**src/rtl/pwm_8bit.sv**
```systemverilog
// 8-bit PWM: free-running 256-clock frame, registered compare output.
// PWM8_FRAME_SYNC_EN defers duty writes to the frame boundary.
module pwm_8bit (
  input  logic       clk,
  input  logic       rst,
  input  logic [7:0] duty_in,
  input  logic       duty_we,
  output logic       pwm_out,
  output logic       frame_start,
  output logic [7:0] duty_q
);

  localparam logic [7:0] CTR_MAX = 8'hFF;

  logic [7:0] ctr;
  logic [7:0] ctr_nxt;
  logic [7:0] duty_act;
  logic [7:0] duty_act_nxt;

  assign ctr_nxt = ctr + 8'd1;
  assign duty_q  = duty_act;

`ifdef PWM8_FRAME_SYNC_EN
  logic [7:0] duty_pend;
  logic       wrap;

  assign wrap = (ctr == CTR_MAX);

  // Same-edge write bypasses the buffer so it lands in the new frame.
  always_comb begin
    duty_act_nxt = duty_act;
    if (wrap) begin
      duty_act_nxt = duty_we ? duty_in : duty_pend;
    end
  end

  always_ff @(posedge clk or posedge rst) begin
    if (rst) begin
      duty_pend <= 8'd0;
    end else if (duty_we) begin
      duty_pend <= duty_in;
    end
  end
`else
  always_comb begin
    duty_act_nxt = duty_act;
    if (duty_we) begin
      duty_act_nxt = duty_in;
    end
  end
`endif

  // Outputs come from next-state values so they stay aligned with ctr.
  always_ff @(posedge clk or posedge rst) begin
    if (rst) begin
      ctr         <= 8'd0;
      duty_act    <= 8'd0;
      pwm_out     <= 1'b0;
      frame_start <= 1'b0;
    end else begin
      ctr         <= ctr_nxt;
      duty_act    <= duty_act_nxt;
      pwm_out     <= (ctr_nxt < duty_act_nxt);
      frame_start <= (ctr_nxt == 8'd0);
    end
  end

endmodule

```
**config.mk**
```make
export PLATFORM = asap7
export DESIGN_NAME = pwm_8bit
export DESIGN_NICKNAME = d
export VERILOG_FILES = /design/src/rtl/pwm_8bit.sv
export SDC_FILE = /design/constraint.sdc
export NUM_CORES = 1
export LEC_CHECK = 0
export BUFFER_PORTS_ARGS = -buffer_cell BUFx2_ASAP7_75t_R
export CAP_MARGIN = 0
export CORE_AREA = 1 1 6 7.2
export CORNER = WC
export CTS_CLUSTER_SIZE = 28
export DETAILED_ROUTE_END_ITERATION = 16
export DIE_AREA = 0 0 7 8.2
export GPL_TIMING_DRIVEN = 0
export PLACE_DENSITY_LB_ADDON = 0.25
export SYNTH_ARGS = -nofsm -noshare
export SYNTH_HDL_FRONTEND = slang
export SYNTH_SLANG_ARGS = --single-unit
```
**constraint.sdc**
```tcl
# times in ps, capacitances in fF
create_clock -name clk -period 640 [get_ports clk]
set_clock_uncertainty 20 [all_clocks]
set_input_delay 32 -clock clk [delete_from_list [all_inputs] [get_ports clk]]
set_output_delay 32 -clock clk [all_outputs]
set_load 0.5 [all_outputs]
```
# Word level (Yosys, flattened, before mapping)
# Cells that the tools add are included.
# totals
elab_cells,8
ff_bits,18
in_bits,11
out_inout_bits,10
# op_classes
reduce_logical,1
addsub,1
muxes,1
magnitude_cmp,1
# op_table
op,count
$add 8x1->8 const B,1
$logic_not 8->1,1
$lt 8x8->1,1
$mux 8,1

# Longest topological paths before layout
# Gate-level depths: netlist (run 1).
# logic_depth
ltp_word,2
mapped_depth,8
mapped_depth_nobuf,6

# Worst setup path after synthesis (run 1)
# No wires, ideal clock.
# synth_path
path_type,flip-flop to flip-flop
startpoint,register ctr[0]
endpoint,register pwm_out
synth_period_minus_slack_ps,494.5
setup_slack_ps,145.5
n_path_buf,0
t_required_ps,586.2
stages_incl_launch_ff,7
arrival_time_ps,440.7
setup_ps,33.8
path_cell_list,DFFASRHQNx1 > OR5x2 > OR3x2 > XOR2x2 > AO32x1 > OAI22x1 > AO21x2
# synth_between
elab_chain_cells,2
# synth_lines
item,line_no,source
"start, declared",15,logic [7:0] ctr;
"start signal, assigned",61,ctr <= ctr_nxt;
$add 8x1->8,20,assign ctr_nxt = ctr + 8'd1;
net ctr_nxt[7],16,logic [7:0] ctr_nxt;
$lt 8x8->1,63,pwm_out <= (ctr_nxt < duty_act_nxt);
"end signal, assigned",63,
"end, declared",8,"output logic pwm_out,"
# The timed path passes the listed nets, and every way through them passes these cells.

# Worst setup path after layout (run 1)
# Same ends and word-level chain as after synthesis.

==> impl_results.md, run 1 <==
* M2 wire length at 77 µm
* P&R area growth vs syn at 32.5%
* Status: complete, no violations
* CTS tree: built
* Post-CTS setup buffer count at 0
* Skew-Pair Late Insertion Delay at 65 ps
* Clk buf depth at 2
* Most common library cells after synthesis: INVx1 (20), DFFASRHQNx1 (18), NAND2x1 (7), NOR2x1 (7), AO21x1 (5)
* Mapped cell area at 13.7 µm²
* Post-synthesis async set-or-reset flop share at 100%
* Worst Setup Path Type: reg2reg
* CTS Buf Count at 3
* WL M4 at 12 µm
* Root buf cell: BUFx2
* Worst Setup End Kind: flop
* Final TNS setup at 0 ps
* Sequential-to-total area share from yosys stat at 49.7%
* Wirelength per Cell at 1.14 µm
* Leakage at 0.174 µW
* Slew @ Worst Pin at 225 ps
* Flops & latches, synth at 18
* Post-Route WL at 214 µm
* Routability cong. at 0.458
* DR vias at 925
* Max Slew Vio Count at 0
* Max-cap violations at 0
* Final Util at 61.6%
* Ranking of synthesized cells by area: DFFASRHQNx1 (50%), INVx1 (6.4%), NAND2x1 (4.5%)
* Total GRT Usage at 4.91%
* Drt via density at 4.95
* Worst Path Arrival at 541 ps
* Peak VDD IR at 1.77 mV
* Pre-antenna DRT Iters at 3
* Avg Inst Size Synth at 0.146 µm²
* Share of cells above drive strength 1 at 39.9%
* HP Class: in2reg
* Critical path required time at 659 ps
* Yosys warns at 1
* Post-cts repair resize count at 0
* Syn Inst Count at 94
* Hold Fails Final Rpt at 0
* Worst reg-to-reg setup slack at 118 ps
* Period minus WS final at 522 ps
* Synth cell types at 27
* Hold_ws at 2.02 ps
* H-tree Lvls at 1
* Critical Path Fanout Max at 7
* CTS sink cnt at 18
* Diode count at 0
* Pin count of the biggest net entering global routing at 19
* Final period util at 81.6%
* Grt total ovfl at 0
* I/O pin total at 21
* Dominant synthesized flop cell: DFFASRHQNx1
* Most frequent cell after synthesis: INVx1
* Row count at 22
* Worst-path clk slew at 46 ps
* Post-DRT Antenna Nets at 0
* First-pass GRT wire length at 359 µm
* Final net count at 155
* Port Buffers at 19
* DRC violation count after routing at 0
* Detailed Place HPWL at 166 µm
* Die X-Extent at 7 µm
* Yosys top cell area share at 49.7%
* Drt initial violations at 9
* Core area at 29.5 µm²
* Die Area at 57.4 µm²
* Final setup vio count at 0
* Startpoint types: flop
* Cell taking the most area after synthesis: DFFASRHQNx1
* Die span in y at 8.20 µm
* Slew HR at 29.8%
* Initial core utilization at 46.5%
* F_max at 1920 MHz
* RSZ-0062 raised after global routing: false
* Pwr/cell area at 2580 mW/mm²
* Routed M3 length at 115 µm
* Number of global-route vias before repair at 872
==> per-stage QoR <==
stage | total power, µW | cell area, µm² | worst slack, ps | instances
6_report | 47.0 | 18.2 | 118 | 187
3_5_place_dp | 31.4 | 17.1 | 124 | 174
4_1_cts | 47.4 | 18.2 | 118 | 187
5_1_grt | 48.8 | 18.2 | 106 | 187
2_1_floorplan | 28.6 | 14.5 | 146 | 111
3_3_place_gp | 31.3 | 17.1 | 129 | 174
==> kinds of logic (layout without fill, tap and decap cells) <==
logic type | count (synthesis) | in the layout | share of synthesized area, %
buffers and inverters | 26 | 58 | 11.3
flip-flops | 18 | 18 | 49.7
AND/OR/NAND/NOR | 26 | 26 | 18.1
AO/OA/AOI/OAI | 18 | 18 | 14.8
other | 1 | 18 | 0.319
XOR/XNOR | 5 | 5 | 5.84
==> sequential cells by signal, summed over array words and instances, names as in the netlist <==
register     cells
ctr              8
duty_q           8
frame_start      1
pwm_out          1
==> final timing paths <==
kind                       cells after the start          end        from
setup / recovery                               6      pwm_out      ctr[0]
hold / removal                                 4    duty_q[6]  duty_in[6]
setup reg to reg                               6      pwm_out      ctr[0]
hold reg to reg                                1  frame_start      ctr[7]
max in group asynchronous                      3    duty_q[4]         rst
min in group asynchronous                      3       ctr[0]         rst
==> where the power goes <==
part | internal (µW) | total [µW] | switching (µW)
Clock | 7.87 | 15.5 | 7.64
Sequential | 20.3 | 21.0 | 0.680
Combinational | 5.62 | 10.5 | 4.71
Total | 33.8 | 47.0 | 13.0
==> critical path: stages, from the launching register on <==
cell and delay (ps):
DFFASRHQNx1 136, OR5x2 106, OR3x2 74, XOR2x2 52, AO32x1 56, OAI22x1 23, AO21x2 28
==> repair_timing <==
action	4_1_cts	5_1_grt
hold endpoints to repair	25	0
hold buffers	9	0
endpoints found under the setup margin	0	0
==> routing by layer <==
metal | GRT usage, % | share of wire (%) | vias to the layer above
M1 | - | - | 373
M2 | 10.7 | 36 | 493
M3 | 9.90 | 54 | 45
M4 | 1.22 | 5.6 | 14
M5 | 2.12 | 4.2 | 0
M6 | 0 | 0 | 0
M7 | 0 | 0 | -
==> layout by cell type (no fill, tap or decap), drive strengths merged, types with 4 or more instances in the layout <==
| master | count |
|---|---|
| AO21 | 6 |
| BUF | 38 |
| DFFASRHQN | 18 |
| INV | 20 |
| NAND2 | 7 |
| NOR2 | 7 |
| OA21 | 4 |
| TIEHI | 18 |
==> layout make-up <==
class                           count  area, µm²
Inverter                           20      0.875
Multi-Input combinational cell     49       5.31
Timing Repair Buffer               28       2.04
Tie cell                           18      0.787
Tap cell                           44       1.28
Fill cell                         150       11.3
Clock buffer                        4      0.394
Sequential cell                    18       6.82
Buffer                              6      0.671
No activity file was read; power rests on OpenSTA's default activity.
==> run 2, diff against run 1 <==
--- a/config.mk
+++ b/config.mk
@@ -5,13 +5,14 @@
 export SDC_FILE = /design/constraint.sdc
 export NUM_CORES = 1
 export LEC_CHECK = 0
+export ABC_AREA = 1
 export BUFFER_PORTS_ARGS = -buffer_cell BUFx2_ASAP7_75t_R
 export CAP_MARGIN = 0
-export CORE_AREA = 1 1 6 7.2
+export CORE_AREA = 1 1 6.4 7.6
 export CORNER = WC
 export CTS_CLUSTER_SIZE = 28
 export DETAILED_ROUTE_END_ITERATION = 16
-export DIE_AREA = 0 0 7 8.2
+export DIE_AREA = 0 0 7.4 8.6
 export GPL_TIMING_DRIVEN = 0
 export PLACE_DENSITY_LB_ADDON = 0.25
 export SYNTH_ARGS = -nofsm -noshare
==> constraint.sdc (replaced) <==
# times in ps, capacitances in fF
create_clock -name clk -period 490 [get_ports clk]
set_clock_uncertainty 20 [all_clocks]
set_input_delay 24.5 -clock clk [delete_from_list [all_inputs] [get_ports clk]]
set_output_delay 24.5 -clock clk [all_outputs]
set_load 0.5 [all_outputs]
==> impl_results.md, run 2 <==
* Total GRT Usage at 5.53% (was 4.91%)
* Setup slack after layout at 53.5 ps (was 118 ps)
* Mapped cell area at 15.7 µm² (was 13.7 µm²)
* Startpoint types: flop (unchanged)
* Detailed Place HPWL at 210 µm (was 166 µm)
* Worst-path clk slew at 50 ps (was 46 ps)
* DR vias at 1034 (was 925)
* Flops & latches, synth at 18 (unchanged)
* Hold Fails Final Rpt at 0 (unchanged)
* Pre-antenna DRT Iters at 2 (was 3)
* Die span in y at 8.60 µm (was 8.20 µm)
* Pwr/cell area at 3060 mW/mm² (was 2580 mW/mm²)
* Hold_sp: duty_we (was duty_in[6])
* Die Area at 63.6 µm² (was 57.4 µm²)
* F_max at 2290 MHz (was 1920 MHz)
* Yosys warns at 1 (unchanged)
* Post-synthesis async set-or-reset flop share at 100% (unchanged)
* DRC violation count after routing at 0 (unchanged)
* Die X-Extent at 7.40 µm (was 7 µm)
* HP Class: in2reg (unchanged)
* Ranking of synthesized cells by area: DFFASRHQNx1 (43%), INVx1 (8.3%), NAND2x1 (6.1%) (was DFFASRHQNx1 (50%), INVx1 (6.4%), NAND2x1 (4.5%))
* Post-DRT Antenna Nets at 0 (unchanged)
* Final period util at 89.1% (was 81.6%)
* Critical path required time at 511 ps (was 659 ps)
* Crit path max-delay family: simple AND/OR/NAND/NOR gates (unchanged)
* Slew HR at 25.3% (was 29.8%)
* CTS sink cnt at 18 (unchanged)
* Placed cell area at 19.2 µm² (was 17.1 µm²)
* Port Buffers at 19 (unchanged)
* Most common library cells after synthesis: INVx1 (30), DFFASRHQNx1 (18), NAND2x1 (11) (was INVx1 (20), DFFASRHQNx1 (18), NAND2x1 (7), NOR2x1 (7), AO21x1 (5))
* CTS tree: built (unchanged)
* Worst Path Arrival at 458 ps (was 541 ps)
* RSZ-0062 raised after global routing: false (unchanged)
* Yosys top cell area share at 43.4% (was 49.7%)
* Post-CTS setup buffer count at 0 (unchanged)
* Max Slew Vio Count at 0 (unchanged)
* Most frequent cell after synthesis: INVx1 (unchanged)
* Status: complete, no violations (unchanged)
* Critical path buffers and inverters at 0 (unchanged)
* Commonest non-fill, non-tap cell in the layout: BUFx2 (unchanged)
* I/O pin total at 21 (unchanged)
* Root buf cell: BUFx2 (unchanged)
* Grt total ovfl at 0 (unchanged)
* Period minus WS final at 437 ps (was 522 ps)
* Commonest non-fill, non-tap cells in the layout: BUFx2 (35), INVx1 (30), DFFASRHQNx1 (18), TIEHIx1 (18), NAND2x1 (11) (was BUFx2 (33), INVx1 (20), DFFASRHQNx1 (18), TIEHIx1 (18))
* Synth cell types at 24 (was 27)
* Adder-cell share of the synthesized area at 0% (unchanged)
* Worst reg2reg startpoint: ctr[0] (unchanged)
* Dominant synthesized flop cell: DFFASRHQNx1 (unchanged)
* Slew @ Worst Pin at 239 ps (was 225 ps)
* Peak VDD IR at 1.59 mV (was 1.77 mV)
* Hold_ws at 1.19 ps (was 2.02 ps)
* Slowest stage delay, CP at 123 ps (was 136 ps)
* Pin count of the biggest net entering global routing at 19 (unchanged)
* Sequential-to-total area share from yosys stat at 43.4% (was 49.7%)
* Max-cap violations at 0 (unchanged)
* Xor/xnor cell area share of the yosys netlist at 4.08% (was 5.84%)
* Routability cong. at 0.493 (was 0.458)
* Syn Inst Count at 112 (was 94)
* Worst Setup Path Type: reg2reg (unchanged)
* Fraction of the mapped netlist area in simple logic gates at 24.1% (was 18.1%)
* Cell Chain, Critical Path: NOR2x2, NAND2x2, NOR2x2, AOI21x1, NOR2x2, NAND2x2, OAI21x1, AOI21x1 (was OR5x2, OR3x2, XOR2x2, AO32x1, OAI22x1, AO21x2)
* H-tree Lvls at 1 (unchanged)
* Initial core utilization at 45.4% (was 46.5%)
* P&R area growth vs syn at 30.5% (was 32.5%)
* Wirelength per Cell at 1.23 µm (was 1.14 µm)
* Row count at 24 (was 22)
* Drt initial violations at 15 (was 9)
* Leakage at 0.195 µW (was 0.174 µW)
* CP Launch Point: ctr[0] (unchanged)
* Core area at 34.6 µm² (was 29.5 µm²)
* Number of global-route vias before repair at 1054 (was 872)
* Cell taking the most area after synthesis: DFFASRHQNx1 (unchanged)
* Final net count at 176 (was 155)
* Critical Path Fanout Max at 4 (was 7)
* Largest family of logic cells by synthesized area: simple AND/OR/NAND/NOR gates (unchanged)
* First-pass GRT wire length at 443 µm (was 359 µm)
* Drt via density at 4.88 (was 4.95)
* Worst Setup End Kind: flop (unchanged)
* Final setup vio count at 0 (unchanged)
* Skew-Pair Late Insertion Delay at 67 ps (was 65 ps)
* Final TNS setup at 0 ps (unchanged)
* Post-Route WL at 260 µm (was 214 µm)
* Share of cells above drive strength 1 at 36.0% (was 39.9%)
* CTS Buf Count at 3 (unchanged)
* Critical path's slowest cell: DFFASRHQNx1 (unchanged)
* Compound-cell area share of the yosys netlist at 16.7% (was 14.8%)
* Clk buf depth at 2 (unchanged)
* CP dominant cell by count: NOR2x2
* Diode count at 0 (unchanged)
* Design area at 20.5 µm² (was 18.2 µm²)
* Pre-CTS setup slack at 57.2 ps (was 124 ps)
* Avg Inst Size Synth at 0.140 µm² (was 0.146 µm²)
-- run 2: worst register-to-register path, delay by kind of cell, from the launching register on --
| kind | cells | stage delay [ps] |
|---|---|---|
| and+or+nand+nor | 5 | 184 |
| DFF | 1 | 123 |
| AOI/OAI and AO/OA | 3 | 84 |
-- run 2: cell type report --
class	count	area (µm²)
plain buffers	3	0.481
clock buffers	4	0.394
fillers	197	14.1
inverters	30	1.31
multi-input cells	60	7.06
flip-flops and latches	18	6.82
well taps	48	1.40
tie cells	18	0.787
repair buffers	31	2.26
-- run 2: path summary, 6_finish.rpt --
path | to | slack (ps) | cells after the start
min in group asynchronous | duty_q[1] | 17 | 3
min reg2reg | ctr[0] | 76 | 0
max | pwm_out | 53 | 8
max in group asynchronous | ctr[5] | 383 | 3
max reg2reg | pwm_out | 53 | 8
min | duty_q[1] | 1 | 5
-- run 2: stage by stage --
step,power [µW],cells,util (%)
2_1_floorplan,37.5,129,-
4_1_cts,63.2,212,59.2
3_3_place_gp,41.3,196,55.6
5_1_grt,65.0,212,59.2
6_report,62.8,212,59.2
3_5_place_dp,41.4,196,55.6
-- run 2: timing repair --
action | in CTS | in global routing
resized for setup | 0 | 0
hold buffers | 12 | 0
hold endpoints to repair | 25 | 0
-- run 2: layer usage --
| layer | global-route usage (%) | routed length, µm | share of wire (%) | vias to the layer above |
|---|---|---|---|---|
| M7 | 0 | 0 | 0 | - |
| M4 | 1.38 | 13 | 5.0 | 22 |
| M5 | 2.69 | 17 | 6.5 | 0 |
| M6 | 0 | 0 | 0 | 0 |
| M1 | - | - | - | 415 |
| M2 | 9.88 | 85 | 33 | 556 |
| M3 | 12.4 | 144 | 55 | 41 |
-- run 2: logic make-up after synthesis --
family                 after synthesis
buffers and inverters               33
AO/OA/AOI/OAI                       23
XOR/XNOR                             4
flip-flops                          18
other                                1
AND/OR/NAND/NOR                     33
-- run 2: power breakdown --
group | switching (µW) | leakage [µW] | internal [µW] | total [µW]
logic | 7.35 | 0.147 | 7.04 | 14.5
registers | 0.834 | 0.0420 | 26.5 | 27.4
clock network | 10.6 | 0.00613 | 10.3 | 20.9
==> run 3, diff against run 2 <==
--- a/config.mk
+++ b/config.mk
@@ -8,11 +8,13 @@
 export ABC_AREA = 1
 export BUFFER_PORTS_ARGS = -buffer_cell BUFx2_ASAP7_75t_R
 export CAP_MARGIN = 0
-export CORE_AREA = 1 1 6.4 7.6
+export CELL_PAD_IN_SITES_DETAIL_PLACEMENT = 0
+export CELL_PAD_IN_SITES_GLOBAL_PLACEMENT = 1
+export CORE_AREA = 1 1 6.6 7.9
 export CORNER = WC
 export CTS_CLUSTER_SIZE = 28
 export DETAILED_ROUTE_END_ITERATION = 16
-export DIE_AREA = 0 0 7.4 8.6
+export DIE_AREA = 0 0 7.6 8.9
 export GPL_TIMING_DRIVEN = 0
 export PLACE_DENSITY_LB_ADDON = 0.25
 export SYNTH_ARGS = -nofsm -noshare
==> impl_results.md, run 3 (synthesis gave the netlist of run 2 again) <==
* Pre-antenna DRT Iters at 2 (unchanged)
* DP Cell Count at 198 (was 196)
* CTS tree: built (unchanged)
* Routability cong. at 0.497 (was 0.493)
* Share of cells above drive strength 1 at 36.0% (unchanged)
* Wirelength per Cell at 1.21 µm (was 1.23 µm)
* HP Class: in2reg (unchanged)
* Final period util at 87.2% (was 89.1%)
* Diode count at 0 (unchanged)
* Post-Route WL at 260 µm (unchanged)
* Startpoint types: flop (unchanged)
* Number of global-route vias before repair at 1029 (was 1054)
* Worst Setup End Kind: flop (unchanged)
* H-tree Lvls at 1 (unchanged)
* Grt total ovfl at 0 (unchanged)
* DRC violation count after routing at 0 (unchanged)
* Slew @ Worst Pin at 249 ps (was 239 ps)
* Commonest non-fill, non-tap cell in the layout: BUFx2 (unchanged)
* Critical Path Fanout Max at 4 (unchanged)
* Max-cap violations at 0 (unchanged)
* Commonest non-fill, non-tap cells in the layout: BUFx2 (35), INVx1 (30), DFFASRHQNx1 (18), TIEHIx1 (18), NAND2x1 (11) (unchanged)
* Fillers at 227 (was 197)
* Final TNS setup at 0 ps (unchanged)
* Hold buffers post-CTS at 12 (unchanged)
* WL M4 at 11 µm (was 13 µm)
* Critical path required time at 517 ps (was 511 ps)
* Area of the multi-input gates at 7.06 µm² (unchanged)
* Port Buffers at 19 (unchanged)
* Drt initial violations at 17 (was 15)
* First-pass GRT wire length at 448 µm (was 443 µm)
* Final std cells w/o fill at 214 (was 212)
* Core area at 37.5 µm² (was 34.6 µm²)
* Period minus WS final at 427 ps (was 437 ps)
* Routed M3 length at 143 µm (was 144 µm)
* Hold Fails Final Rpt at 1 (was 0)
* Post-CTS setup buffer count at 0 (unchanged)
* CTS Buf Count at 3 (unchanged)
* Reg area at 6.82 µm² (unchanged)
* Max Slew Vio Count at 0 (unchanged)
* DR vias at 1010 (was 1034)
* Skew-Pair Late Insertion Delay at 68 ps (was 67 ps)
* Total GRT Usage at 5.24% (was 5.53%)
* Slew HR at 22.2% (was 25.3%)
* Final setup vio count at 0 (unchanged)
* Worst-path clk slew at 51 ps (was 50 ps)
* Worst Path Arrival at 455 ps (was 458 ps)
* I/O pin total at 21 (unchanged)
* M2 wire length at 92 µm (was 85 µm)
* Peak VDD IR at 1.77 mV (was 1.59 mV)
* Post-cts repair resize count at 0 (unchanged)
* Hold_ws at -1.25 ps (was 1.19 ps)
* Pre-CTS setup slack at 60.6 ps (was 57.2 ps)
* Top sig layer: M5 (unchanged)
* Die Area at 67.6 µm² (was 63.6 µm²)
* Die X-Extent at 7.60 µm (was 7.40 µm)
* RSZ-0062 raised after global routing: false (unchanged)
* Clk buf depth at 2 (unchanged)
* Initial core utilization at 41.9% (was 45.4%)
* Failing checks: hold timing
* Worst Setup Path Type: reg2reg (unchanged)
* P&R area growth vs syn at 30.9% (was 30.5%)
* Pwr/cell area at 3070 mW/mm² (was 3060 mW/mm²)
* Drt via density at 4.72 (was 4.88)
* Final net count at 176 (unchanged)
* Leakage at 0.195 µW (unchanged)
* Status: finished, violations left (was complete, no violations)
* Row count at 25 (was 24)
* Setup slack after layout at 62.8 ps (was 53.5 ps)
* Pin count of the biggest net entering global routing at 19 (unchanged)
* Die span in y at 8.90 µm (was 8.60 µm)
* Post-DRT Antenna Nets at 0 (unchanged)
* Detailed Place HPWL at 205 µm (was 210 µm)
* Root buf cell: BUFx2 (unchanged)
* CTS sink cnt at 18 (unchanged)
* F_max at 2340 MHz (was 2290 MHz)
-- run 3: area by class of cell --
cell class	count	area share, %
buffer	3	2.34
clock buffer	4	1.91
tie	18	3.83
inverter	30	6.38
sequential	18	33.2
timing repair buffer	31	11.0
tap	50	7.09
multi-input combinational	60	34.3
-- run 3: critical path: stages (launching register included) --
cell	delay [ps]
DFFASRHQNx1	122
NOR2x2	49
NAND2x2	39
NOR2x2	29
AOI21x1	43
NOR3x1	37
NOR2x1	25
NOR2x1	21
AOI21x1	19
-- run 3: metal layers --
layer,track usage [%],vias to the layer above
M1,-,415
M2,10.0,545
M3,11.9,32
M4,1.28,18
M5,2.00,0
M6,0,0
M7,0,-
-- run 3: worst paths after layout --
path | from | endpoint | slack [ps] | depth (start not counted)
setup / recovery | ctr[0] | pwm_out | 63 | 8
hold / removal | duty_we | duty_q[1] | -1 | 5
setup reg to reg | ctr[0] | pwm_out | 63 | 8
hold reg to reg | ctr[0] | ctr[0] | 74 | 0
max in group asynchronous | rst | ctr[1] | 380 | 3
min in group asynchronous | rst | duty_q[1] | 19 | 3
-- run 3: per-stage QoR --
stage / instance area [µm²] / util, % / total power (µW)
final: 20.6 / 54.8 / 63.2
after global routing: 20.6 / 54.8 / 65.4
after CTS: 20.6 / 54.8 / 63.5
after detailed placement: 19.3 / 51.4 / 41.5
after global placement: 19.3 / 51.4 / 41.4
after floorplan: 16.5 / - / 37.5
-- run 3: where the power goes --
group          internal [µW]  total, µW  switching (µW)
registers               26.5       27.4           0.868
logic                   7.04       14.6            7.42
clock network           10.3       21.2            10.9
total                   43.8       63.2            19.2
